File: src/rtl/serial_sub_pkg.sv
// Shared types and helpers for the bit-serial subtractor.
// State encoding and counter sizing used by serial_subtractor.
package serial_sub_pkg;

    typedef enum logic [1:0] {
        StIdle = 2'd0,
        StRun  = 2'd1,
        StDone = 2'd2
    } state_e;

    // Counter must index bits 0..width-1; never narrower than one bit.
    function automatic int unsigned cnt_width(input int unsigned width);
        return (width <= 2) ? 1 : $clog2(width);
    endfunction

endpackage

File: src/rtl/full_subtractor.sv
// Combinational full-subtractor cell: d = x - y - bin, built from two half-subtractors.
module full_subtractor (
    input  logic x,
    input  logic y,
    input  logic bin,
    output logic d,
    output logic bout
);

    logic hs1_d;
    logic hs1_b;
    logic hs2_b;

    always_comb begin
        hs1_d = x ^ y;
        hs1_b = ~x & y;
        d     = hs1_d ^ bin;
        hs2_b = ~hs1_d & bin;
        bout  = hs1_b | hs2_b;
    end

endmodule

File: src/rtl/serial_subtractor.sv
// Bit-serial unsigned subtractor, LSB first, one bit per clock, start/busy/done handshake.
// Define SERIAL_SUB_SAT_EN to clamp the result to zero when the subtraction borrows.
module serial_subtractor
    import serial_sub_pkg::*;
#(
    parameter int unsigned WIDTH = 8
) (
    input  logic             clk,
    input  logic             rst,
    input  logic             start,
    input  logic [WIDTH-1:0] a,
    input  logic [WIDTH-1:0] b,
    output logic             busy,
    output logic             done,
    output logic [WIDTH-1:0] diff,
    output logic             borrow
);

    localparam int unsigned CNT_W = cnt_width(WIDTH);
    localparam logic [CNT_W-1:0] LAST_BIT = CNT_W'(WIDTH - 1);

    state_e           state_q, state_d;
    logic [CNT_W-1:0] cnt_q, cnt_d;
    logic [WIDTH-1:0] sa_q, sa_d;
    logic [WIDTH-1:0] sb_q, sb_d;
    logic [WIDTH-1:0] res_q, res_d;
    logic             bor_q, bor_d;
    logic [WIDTH-1:0] diff_q, diff_d;
    logic             borrow_q, borrow_d;

    logic             d_bit;
    logic             bout;
    logic [WIDTH-1:0] res_next;

    full_subtractor u_fs (
        .x    (sa_q[0]),
        .y    (sb_q[0]),
        .bin  (bor_q),
        .d    (d_bit),
        .bout (bout)
    );

    // Result fills from the MSB side; after WIDTH shifts bit 0 lands at the LSB.
    assign res_next = {d_bit, res_q[WIDTH-1:1]};

    always_comb begin
        state_d  = state_q;
        cnt_d    = cnt_q;
        sa_d     = sa_q;
        sb_d     = sb_q;
        res_d    = res_q;
        bor_d    = bor_q;
        diff_d   = diff_q;
        borrow_d = borrow_q;

        unique case (state_q)
            StIdle: begin
                if (start) begin
                    sa_d    = a;
                    sb_d    = b;
                    res_d   = '0;
                    bor_d   = 1'b0;
                    cnt_d   = '0;
                    state_d = StRun;
                end
            end
            StRun: begin
                res_d = res_next;
                bor_d = bout;
                sa_d  = sa_q >> 1;
                sb_d  = sb_q >> 1;
                cnt_d = cnt_q + CNT_W'(1);
                if (cnt_q == LAST_BIT) begin
                    cnt_d    = '0;
                    borrow_d = bout;
`ifdef SERIAL_SUB_SAT_EN
                    diff_d   = bout ? '0 : res_next;
`else
                    diff_d   = res_next;
`endif
                    state_d  = StDone;
                end
            end
            StDone: begin
                state_d = StIdle;
            end
            default: begin
                state_d = StIdle;
            end
        endcase
    end

    always_ff @(posedge clk or posedge rst) begin
        if (rst) begin
            state_q  <= StIdle;
            cnt_q    <= '0;
            sa_q     <= '0;
            sb_q     <= '0;
            res_q    <= '0;
            bor_q    <= 1'b0;
            diff_q   <= '0;
            borrow_q <= 1'b0;
        end else begin
            state_q  <= state_d;
            cnt_q    <= cnt_d;
            sa_q     <= sa_d;
            sb_q     <= sb_d;
            res_q    <= res_d;
            bor_q    <= bor_d;
            diff_q   <= diff_d;
            borrow_q <= borrow_d;
        end
    end

    always_comb begin
        busy   = (state_q == StRun);
        done   = (state_q == StDone);
        diff   = diff_q;
        borrow = borrow_q;
    end

endmodule

File: config.mk
export PLATFORM = asap7
export DESIGN_NAME = serial_subtractor
export DESIGN_NICKNAME = d
export VERILOG_FILES = /design/src/rtl/serial_sub_pkg.sv /design/src/rtl/full_subtractor.sv /design/src/rtl/serial_subtractor.sv
export SDC_FILE = /design/constraint.sdc
export NUM_CORES = 1
export LEC_CHECK = 0
export BUFFER_PORTS_ARGS = -buffer_cell BUFx3_ASAP7_75t_R
export CAP_MARGIN = 20
export CORE_MARGIN = 1.2
export CORE_UTILIZATION = 55
export CORNER = WC
export CTS_BUF_LIST = BUFx16f_ASAP7_75t_R
export DETAILED_ROUTE_END_ITERATION = 12
export PLACE_DENSITY_LB_ADDON = 0.05
export SYNTH_ARGS = -nofsm -noshare
export SYNTH_HDL_FRONTEND = slang
export SYNTH_SLANG_ARGS = --single-unit
File: constraint.sdc
# times in ps, capacitances in fF
create_clock -name clk -period 420 [get_ports clk]
set_input_delay 126 -clock clk [delete_from_list [all_inputs] [get_ports clk]]
set_output_delay 126 -clock clk [all_outputs]
set_load 1 [all_outputs]
==> flow_summary_export.csv, run 1 <==
group,metric,value,unit
outcome,status,"completed",
yosys,synthCells,170,
detailed_routing,wl_per_cell,1.53,µm
global_route,grt_use_total,6.87,%
yosys,yosys-top-cells-area,"DFFASRHQNx1 (54%), AOI21x1 (6.1%), OA211x2 (6.1%)",
timing,relSlewSlack,20.2,%
setup_path,critPathMaxFanout,5,
timing,timing.final.crit_period,407,ps
yosys,async_flop_share,100,%
floorplan,die_x,9.35,µm
cells_and_area,postLayoutCellArea,34.2,µm²
timing,layout_setup_ws,13.0,ps
yosys,synth_simple_gate_area_share,10.1,%
detailed_routing,vias,1798,
place,dp_hpwl,323,µm
cells_and_area,fin_util,73.8,%
timing,drv_slew,0,
clock_tree,cts_made_buffers,5,
place,gp_congestion,0.510,
run,max_cap_violations,0,
timing,finalHoldViolCount,0,
timing,setup_viol,0,
cells_and_area,layout.nets,268,
timing,tightest_slew,255,ps
detailed_routing,drc,0,
global_route,grt_max_degree,39,
floorplan,fp-row-count,25,
timing,max_freq,2460,MHz
timing,clock_skew,3.30,ps
detailed_routing,drt-total-wl,456,µm
yosys,avgSynthCellArea,0.156,µm²
yosys,yosysTopAreaCellShare,54.2,%
place,place_area,31.6,µm²
worst_hold_path,hp-class,"register to register",
floorplan,num_io_pins,30,
clock_tree,ctsHoldBuffers,0,
setup_path,arrival,281,ps
place,port-buffer-count,29,
setup_path,crit_type,"register to output pin",
yosys,synth-seq-cells,38,
yosys,synth_top_area_cell,"DFFASRHQNx1",
timing,whs,82.2,ps
clock_tree,h-tree-depth,2,
pwr,leakagePower,311,nW
detailed_routing,vias_per_cell,6.01,
clock_tree,cts.clk_slew.worst_paths,15,ps
timing,fin_setup_tns,0,ps
clock_tree,cts_root_buf,"BUFx16f",
yosys,yosys_warnings,1,
pwr,cellPowerDensity,14800,mW/mm²
detailed_routing,drt_iter0_markers,35,
yosys,synth_xor_area_share,0,%
detailed_routing,drt_pass1_iterations,2,
yosys,yosysUniqueCellTypes,24,
pwr,p_total,505,µW
global_route,grt_pass1_wl,782,µm
global_route,grt-ovfl-total,0,
clock_tree,clock_latency,56,ps
place,placed_cells,282,
floorplan,die_area,87.4,µm²
timing,fin_crit_sh,96.9,%
cells_and_area,fillers,231,
cells_and_area,drive_gt1_share,35.7,%
pwr,irDropWorstVdd,3.82,mV
yosys,synth_comb_area_leader,"compound AO/OA/AOI/OAI gates",
detailed_routing,ant_nets,0,
setup_path,endpoint_kind,"output pin",
cells_and_area,final_cell_mix,"DFFASRHQNx1 (38), TIEHIx1 (38), BUFx3 (31)",
yosys,yosysSeqAreaShare,54.2,%
cells_and_area,areaGrowthSynthToFinish,28.6,%
yosys,synth_compound_area_share,25.0,%
setup_path,worstPathRequired,294,ps
yosys,netlist_area,26.6,µm²
timing,rsz0062_at_grt,"false",
global_route,grt_pass1_vias,1723,
setup_path,cp-start-kind,"register",
floorplan,start_util,57.4,%
yosys,synthAdderAreaFrac,0.768,%
clock_tree,clock_sinks,38,
floorplan,fp.dieH,9.35,µm
floorplan,core,46.3,µm²
clock_tree,cts_buffer_depth,2,
clock_tree,cts_tree,"built",
place,place_ws,36.6,ps
yosys,synth_top_flop_cell,"DFFASRHQNx1",
cells_and_area,antennaDiodeCount,0,
cells_and_area,finalNonFillerCells,299,
[critical path: stages, from the launching register on]
cell and delay, ps:
DFFASRHQNx1 101, BUFx3 41, INVx2 23, AND2x2 35, BUFx3 25
[synth_stat cells (3+ instances only)]
library cell  count
DFFASRHQNx1      38
INVx1            28
OR3x1            15
AOI21x1          14
OA211x2          14
OA21x2           13
NAND2x1           9
OAI22x1           7
BUFx2             6
BUFx3             4
OAI21x1           4
INVx2             3
[final timing paths]
| path | startpoint | depth (start not counted) | endpoint | slack (ps) |
|---|---|---|---|---|
| hold reg to reg | sa_q[5] | 1 | sa_q[5] | 82 |
| hold / removal | sa_q[5] | 1 | sa_q[5] | 82 |
| setup / recovery | state_q[1] | 4 | done | 13 |
| max in group asynchronous | rst | 2 | state_q[0] | 232 |
| min in group asynchronous | rst | 2 | sb_q[0] | 132 |
| setup reg to reg | state_q[0] | 6 | diff[0] | 27 |
[area by class of cell]
| type | instances | area (µm²) | area share (%) |
|---|---|---|---|
| sequential | 38 | 14.4 | 42.2 |
| clock inverter | 3 | 0.204 | 0.597 |
| tap | 50 | 1.46 | 4.27 |
| clock buffer | 5 | 1.60 | 4.69 |
| multi-input combinational | 88 | 9.54 | 27.9 |
| tie | 38 | 1.66 | 4.86 |
| timing repair buffer | 46 | 3.88 | 11.3 |
| inverter | 31 | 1.43 | 4.18 |
[sequential cells by signal, indices dropped and copies added (netlist names)]
register,flops
bor_q,1
borrow,1
cnt_q,3
diff,8
res_q,7
sa_q,8
sb_q,8
state_q,2
[power breakdown]
part           switching, mW  internal, mW
Combinational          0.108         0.122
Sequential            0.0286         0.146
Clock                 0.0341        0.0660
[logic make-up after synthesis]
| kind of cell | count (synthesis) |
|---|---|
| AOI/OAI and AO/OA | 57 |
| adders and majority gates | 1 |
| buffers and inverters | 43 |
| DFF | 38 |
| other | 1 |
| and+or+nand+nor | 30 |
[layer usage]
metal  up-vias  track usage (%)  part of all wire, %  wire length (µm)
M1         681                -                    -                 -
M7           -                0                    0                 0
M2         993             15.3                   38               171
M3         102             13.4                   49               225
M6           0                0                    0                 0
M5           0             2.13                  4.2                19
M4          22             2.84                  8.6                39
[timing repair]
| item | CTS | global route |
|---|---|---|
| pin swaps | 0 | 1 |
| endpoints found under the hold margin | 0 | 0 |
| setup buffers | 4 | 5 |
| endpoints found under the setup margin | 1 | 10 |
| resized for setup | 1 | 0 |
No activity file was read; power rests on OpenSTA's default activity.
==> run 2, diff against run 1 <==
CTS_BUF_LIST = BUFx8_ASAP7_75t_R BUFx16f_ASAP7_75t_R   (was BUFx16f_ASAP7_75t_R)
==> run 2 against run 1 <==
Compared with the run above:
- routed wire length rose by 0.44%
- final cell count fell by 0.33%
- global-route usage barely moved
- sequential power barely moved
- fmax barely moved
- first-iteration DRC count fell by 40%
- utilization fell by 1.4 points
- via count rose by 0.89%
- count of clock-buffer cells in the layout rose by 1
- flip-flop and latch count did not move
- critical endpoint unchanged
==> flow_summary_export.csv, run 2 (same netlist as run 1, synthesis figures left out) <==
group,metric,value,unit
global_route,grt_pass1_wl,791,µm
timing,drv_slew,0,
run,max_cap_violations,0,
detailed_routing,drc,0,
detailed_routing,drt-total-wl,458,µm
place,place_area,31.6,µm²
setup_path,cp-startpoint,"state_q[1]",
cells_and_area,seq_area,14.4,µm²
place,gp_congestion,0.510,
setup_path,r2r-end,"diff[0]",
worst_hold_path,hp-class,"register to register",
clock_tree,cts_tree,"built",
detailed_routing,ant_nets,0,
setup_path,worstReg2RegStart,"state_q[0]",
clock_tree,cts_made_buffers,5,
pwr,cellPowerDensity,14000,mW/mm²
timing,setup_viol,0,
cells_and_area,final_cell_mix,"DFFASRHQNx1 (38), TIEHIx1 (38), BUFx3 (32)",
timing,relSlewSlack,21.1,%
cells_and_area,drive_gt1_share,35.5,%
timing,max_freq,2460,MHz
timing,fin_setup_tns,0,ps
timing,clock_skew,2.75,ps
pwr,irDropWorstVdd,3.20,mV
floorplan,fp-row-count,25,
floorplan,die_area,87.4,µm²
clock_tree,cts_buffer_depth,2,
timing,tightest_slew,252,ps
global_route,grt_pass1_vias,1709,
timing,layout_setup_ws,12.9,ps
clock_tree,clock_sinks,38,
cells_and_area,areaGrowthSynthToFinish,26.1,%
timing,whs,82.3,ps
floorplan,core,46.3,µm²
pwr,p_total,470,µW
clock_tree,clock_latency,67,ps
timing,timing.final.crit_period,407,ps
setup_path,cp-endpoint,"done",
detailed_routing,vias,1814,
setup_path,cp-start-kind,"register",
setup_path,regToRegSetupSlack,24,ps
floorplan,start_util,57.4,%
place,dp_hpwl,323,µm
setup_path,endpoint_kind,"output pin",
cells_and_area,fillers,237,
detailed_routing,drt_iter0_markers,21,
detailed_routing,wl_per_cell,1.54,µm
global_route,grt-ovfl-total,0,
setup_path,worstPathRequired,294,ps
place,place_ws,36.6,ps
detailed_routing,drt_pass1_iterations,3,
clock_tree,cts_root_buf,"BUFx8",
place,port-buffer-count,29,
timing,fin_crit_sh,96.9,%
floorplan,fp.dieH,9.35,µm
cells_and_area,antennaDiodeCount,0,
setup_path,critPathMaxFanout,5,
setup_path,crit_type,"register to output pin",
cells_and_area,layout.nets,267,
clock_tree,h-tree-depth,2,
global_route,grt_use_total,6.91,%
cells_and_area,multi_input_area,9.54,µm²
timing,rsz0062_at_grt,"false",
cells_and_area,postLayoutCellArea,33.5,µm²
pwr,leakagePower,295,nW
floorplan,die_x,9.35,µm
detailed_routing,vias_per_cell,6.09,
global_route,grt_max_degree,39,
clock_tree,cts.clk_slew.worst_paths,22,ps
timing,finalHoldViolCount,0,
setup_path,arrival,281,ps
floorplan,num_io_pins,30,
setup_path,ff2ff_path_depth,6,
outcome,status,"completed",
==> run 2: cell count changes in the layout (fill, tap and decap cells not counted), sizes merged <==
cell	delta
INV	-1
==> run 2: worst min path at each step <==
stage               startpoint       to  slack (ps)  cells after the start
floorplan              sa_q[5]  sa_q[5]          79                      1
global placement       sa_q[5]  sa_q[5]          82                      1
detailed placement     sa_q[5]  sa_q[5]          83                      1
CTS                    sa_q[5]  sa_q[5]          83                      1
global route              b[7]  sb_q[7]          84                      2
finish                 sa_q[5]  sa_q[5]          82                      1
==> run 2: final cells by class <==
class,count,area share (%)
sequential,38,43.0
multi-input combinational,88,28.5
timing repair buffer,45,11.4
tie,38,4.96
tap,50,4.35
inverter,31,4.26
clock buffer,6,3.13
clock inverter,2,0.435
==> run 2: metal layers <==
| metal | wire length (µm) | global-route usage [%] | up-vias |
|---|---|---|---|
| M6 | 0 | 0 | 0 |
| M7 | 0 | 0 | - |
| M5 | 20 | 2.13 | 0 |
| M1 | - | - | 679 |
| M2 | 175 | 15.7 | 1024 |
| M3 | 226 | 13.5 | 90 |
| M4 | 35 | 2.47 | 21 |
==> run 2: timing repair <==
item	in CTS	in global routing
setup buffers	5	3
pin swaps	0	1
gates cloned	0	0
hold buffers	0	0
gates resized for setup	2	0
hold endpoints to repair	0	0
endpoints found under the setup margin	2	10
==> run 2: worst max-delay path: stages, from the launching register on <==
cell	delay (ps)
DFFASRHQNx1	94
BUFx3	39
INVx2	23
AND2x2	34
BUFx3	25
==> run 2: where the power goes <==
group	internal [mW]	switching, mW
Combinational	0.121	0.108
Clock	0.0393	0.0285
Sequential	0.145	0.0284
Total	0.305	0.165
==> run 2: stage by stage <==
step                      std cells  util [%]
after detailed placement        282      68.3
after CTS                       295      71.7
final                           298      72.4
after global routing            298      72.4
after global placement          282      68.3
after floorplan                 207         -
==> run 3, diff against run 2 <==
SETUP_SLACK_MARGIN = 20.0   (was unset)
==> run 3 against run 2 <==
Compared with the run above:
- total power up 1.8%
- sequential share of layout area decreased by 0.83 points
- non-clock buffer count up 6
- register-to-register slack better by 8 ps
- routed wire length up 2.2%
- global-route usage is 0.058 points higher
- flip-flop and latch count unchanged
- fmax increased by 2.5%
- die area did not move
- setup slack improved by 9.9 ps
- highest routed layer unchanged
==> flow_summary_export.csv, run 3 (same netlist as run 1, synthesis figures left out) <==
group,metric,value,unit
timing,setup_viol,0,
floorplan,fp-row-count,25,
detailed_routing,drt_pass1_iterations,3,
pwr,irDropWorstVdd,3.22,mV
timing,relSlewSlack,21.4,%
clock_tree,cts_buffer_depth,2,
timing,rsz0062_at_grt,"true",
timing,whs,83.2,ps
setup_path,r2r-end,"diff[6]",
clock_tree,cts_made_buffers,5,
clock_tree,cts_root_buf,"BUFx8",
setup_path,endpoint_kind,"output pin",
cells_and_area,drive_gt1_share,37.4,%
timing,drv_slew,0,
setup_path,arrival,271,ps
timing,finalHoldViolCount,0,
timing,tightest_slew,252,ps
detailed_routing,drt_iter0_markers,20,
global_route,grt_pass1_vias,1735,
setup_path,crit_type,"register to output pin",
floorplan,num_io_pins,30,
detailed_routing,drt-total-wl,468,µm
timing,timing.final.crit_period,397,ps
floorplan,start_util,57.4,%
place,dp_hpwl,323,µm
pwr,p_total,479,µW
clock_tree,clock_latency,67,ps
timing,clock_skew,3.25,ps
detailed_routing,vias,1829,
global_route,grt_use_total,6.97,%
place,port-buffer-count,29,
pwr,leakagePower,314,nW
clock_tree,cts.clk_slew.worst_paths,22,ps
clock_tree,cts_tree,"built",
setup_path,worstPathRequired,294,ps
floorplan,core,46.3,µm²
setup_path,critPathMaxFanout,2,
clock_tree,clock_sinks,38,
clock_tree,ctsHoldBuffers,0,
cells_and_area,areaGrowthSynthToFinish,28.5,%
global_route,grt-ovfl-total,0,
timing,fin_crit_sh,94.6,%
floorplan,die_area,87.4,µm²
setup_path,worstReg2RegStart,"state_q[0]",
floorplan,die_x,9.35,µm
timing,max_freq,2520,MHz
clock_tree,h-tree-depth,2,
cells_and_area,layout.nets,273,
setup_path,cp-startpoint,"state_q[1]",
cells_and_area,final_cell_mix,"DFFASRHQNx1 (38), TIEHIx1 (38), BUFx3 (32)",
setup_path,regToRegSetupSlack,32,ps
worst_hold_path,hp-class,"register to register",
global_route,grt_pass1_wl,797,µm
detailed_routing,wl_per_cell,1.54,µm
detailed_routing,drc,0,
global_route,grt_max_degree,39,
setup_path,cp-endpoint,"busy",
setup_path,ff2ff_path_depth,6,
run,max_cap_violations,0,
detailed_routing,ant_nets,0,
cells_and_area,antennaDiodeCount,0,
floorplan,fp.dieH,9.35,µm
detailed_routing,vias_per_cell,6.02,
outcome,status,"completed",
pwr,cellPowerDensity,14000,mW/mm²
place,gp_congestion,0.510,
setup_path,cp-start-kind,"register",
timing,fin_setup_tns,0,ps
-- run 3: cell types whose count changed in the layout (fill, tap and decap cells not counted), sizes merged --
cell / delta
BUF: +6
-- run 3: critical path, cell delays in order, from the launching register on --
cell	delay, ps
DFFASRHQNx1	96
BUFx2	43
NAND2x2	21
INVx3	15
BUFx3	28
-- run 3: layout make-up --
cell class / count / area, µm²
multi-input combinational: 88 / 9.65
clock buffer: 6 / 1.05
fill: 234 / 12.1
inverter: 31 / 1.46
tie: 38 / 1.66
tap: 50 / 1.46
timing repair buffer: 51 / 4.33
clock inverter: 2 / 0.146
sequential: 38 / 14.4
-- run 3: how the worst min path moves through the flow --
stage	slack, ps	from	cells after the start	to
after floorplan	79	sa_q[5]	1	sa_q[5]
after global placement	82	sa_q[5]	1	sa_q[5]
after detailed placement	83	sa_q[5]	1	sa_q[5]
after CTS	83	sa_q[5]	1	sa_q[5]
after global routing	84	b[7]	2	sb_q[7]
final	83	sa_q[5]	1	sa_q[5]
-- run 3: timing repair --
action | CTS | global route
setup endpoints to repair | 2 | 9
setup buffers | 10 | 4
cloned | 0 | 0
pin swaps | 1 | 2
gates resized for setup | 3 | 4
-- run 3: power breakdown --
| group | total [mW] | switching, mW | internal, mW |
|---|---|---|---|
| clock | 0.0680 | 0.0287 | 0.0393 |
| sequential | 0.173 | 0.0284 | 0.145 |
| combinational | 0.237 | 0.111 | 0.126 |
-- run 3: through the flow --
step	instance area (µm²)	setup WS, ps	cells	utilization (%)
after CTS	33.7	18.5	300	72.8
after detailed placement	31.6	36.6	282	68.3
final	34.2	22.8	304	73.8
after floorplan	28.2	63.8	207	-
after global routing	34.2	12.8	304	73.8
after global placement	31.6	41.9	282	68.3
-- run 3: routing by layer --
| metal | vias to the layer above | global-route usage [%] | wire [µm] |
|---|---|---|---|
| M7 | - | 0 | 0 |
| M6 | 0 | 0 | 0 |
| M5 | 0 | 2.13 | 21 |
| M4 | 22 | 2.47 | 41 |
| M3 | 101 | 13.8 | 230 |
| M2 | 1015 | 15.6 | 175 |
| M1 | 691 | - | - |
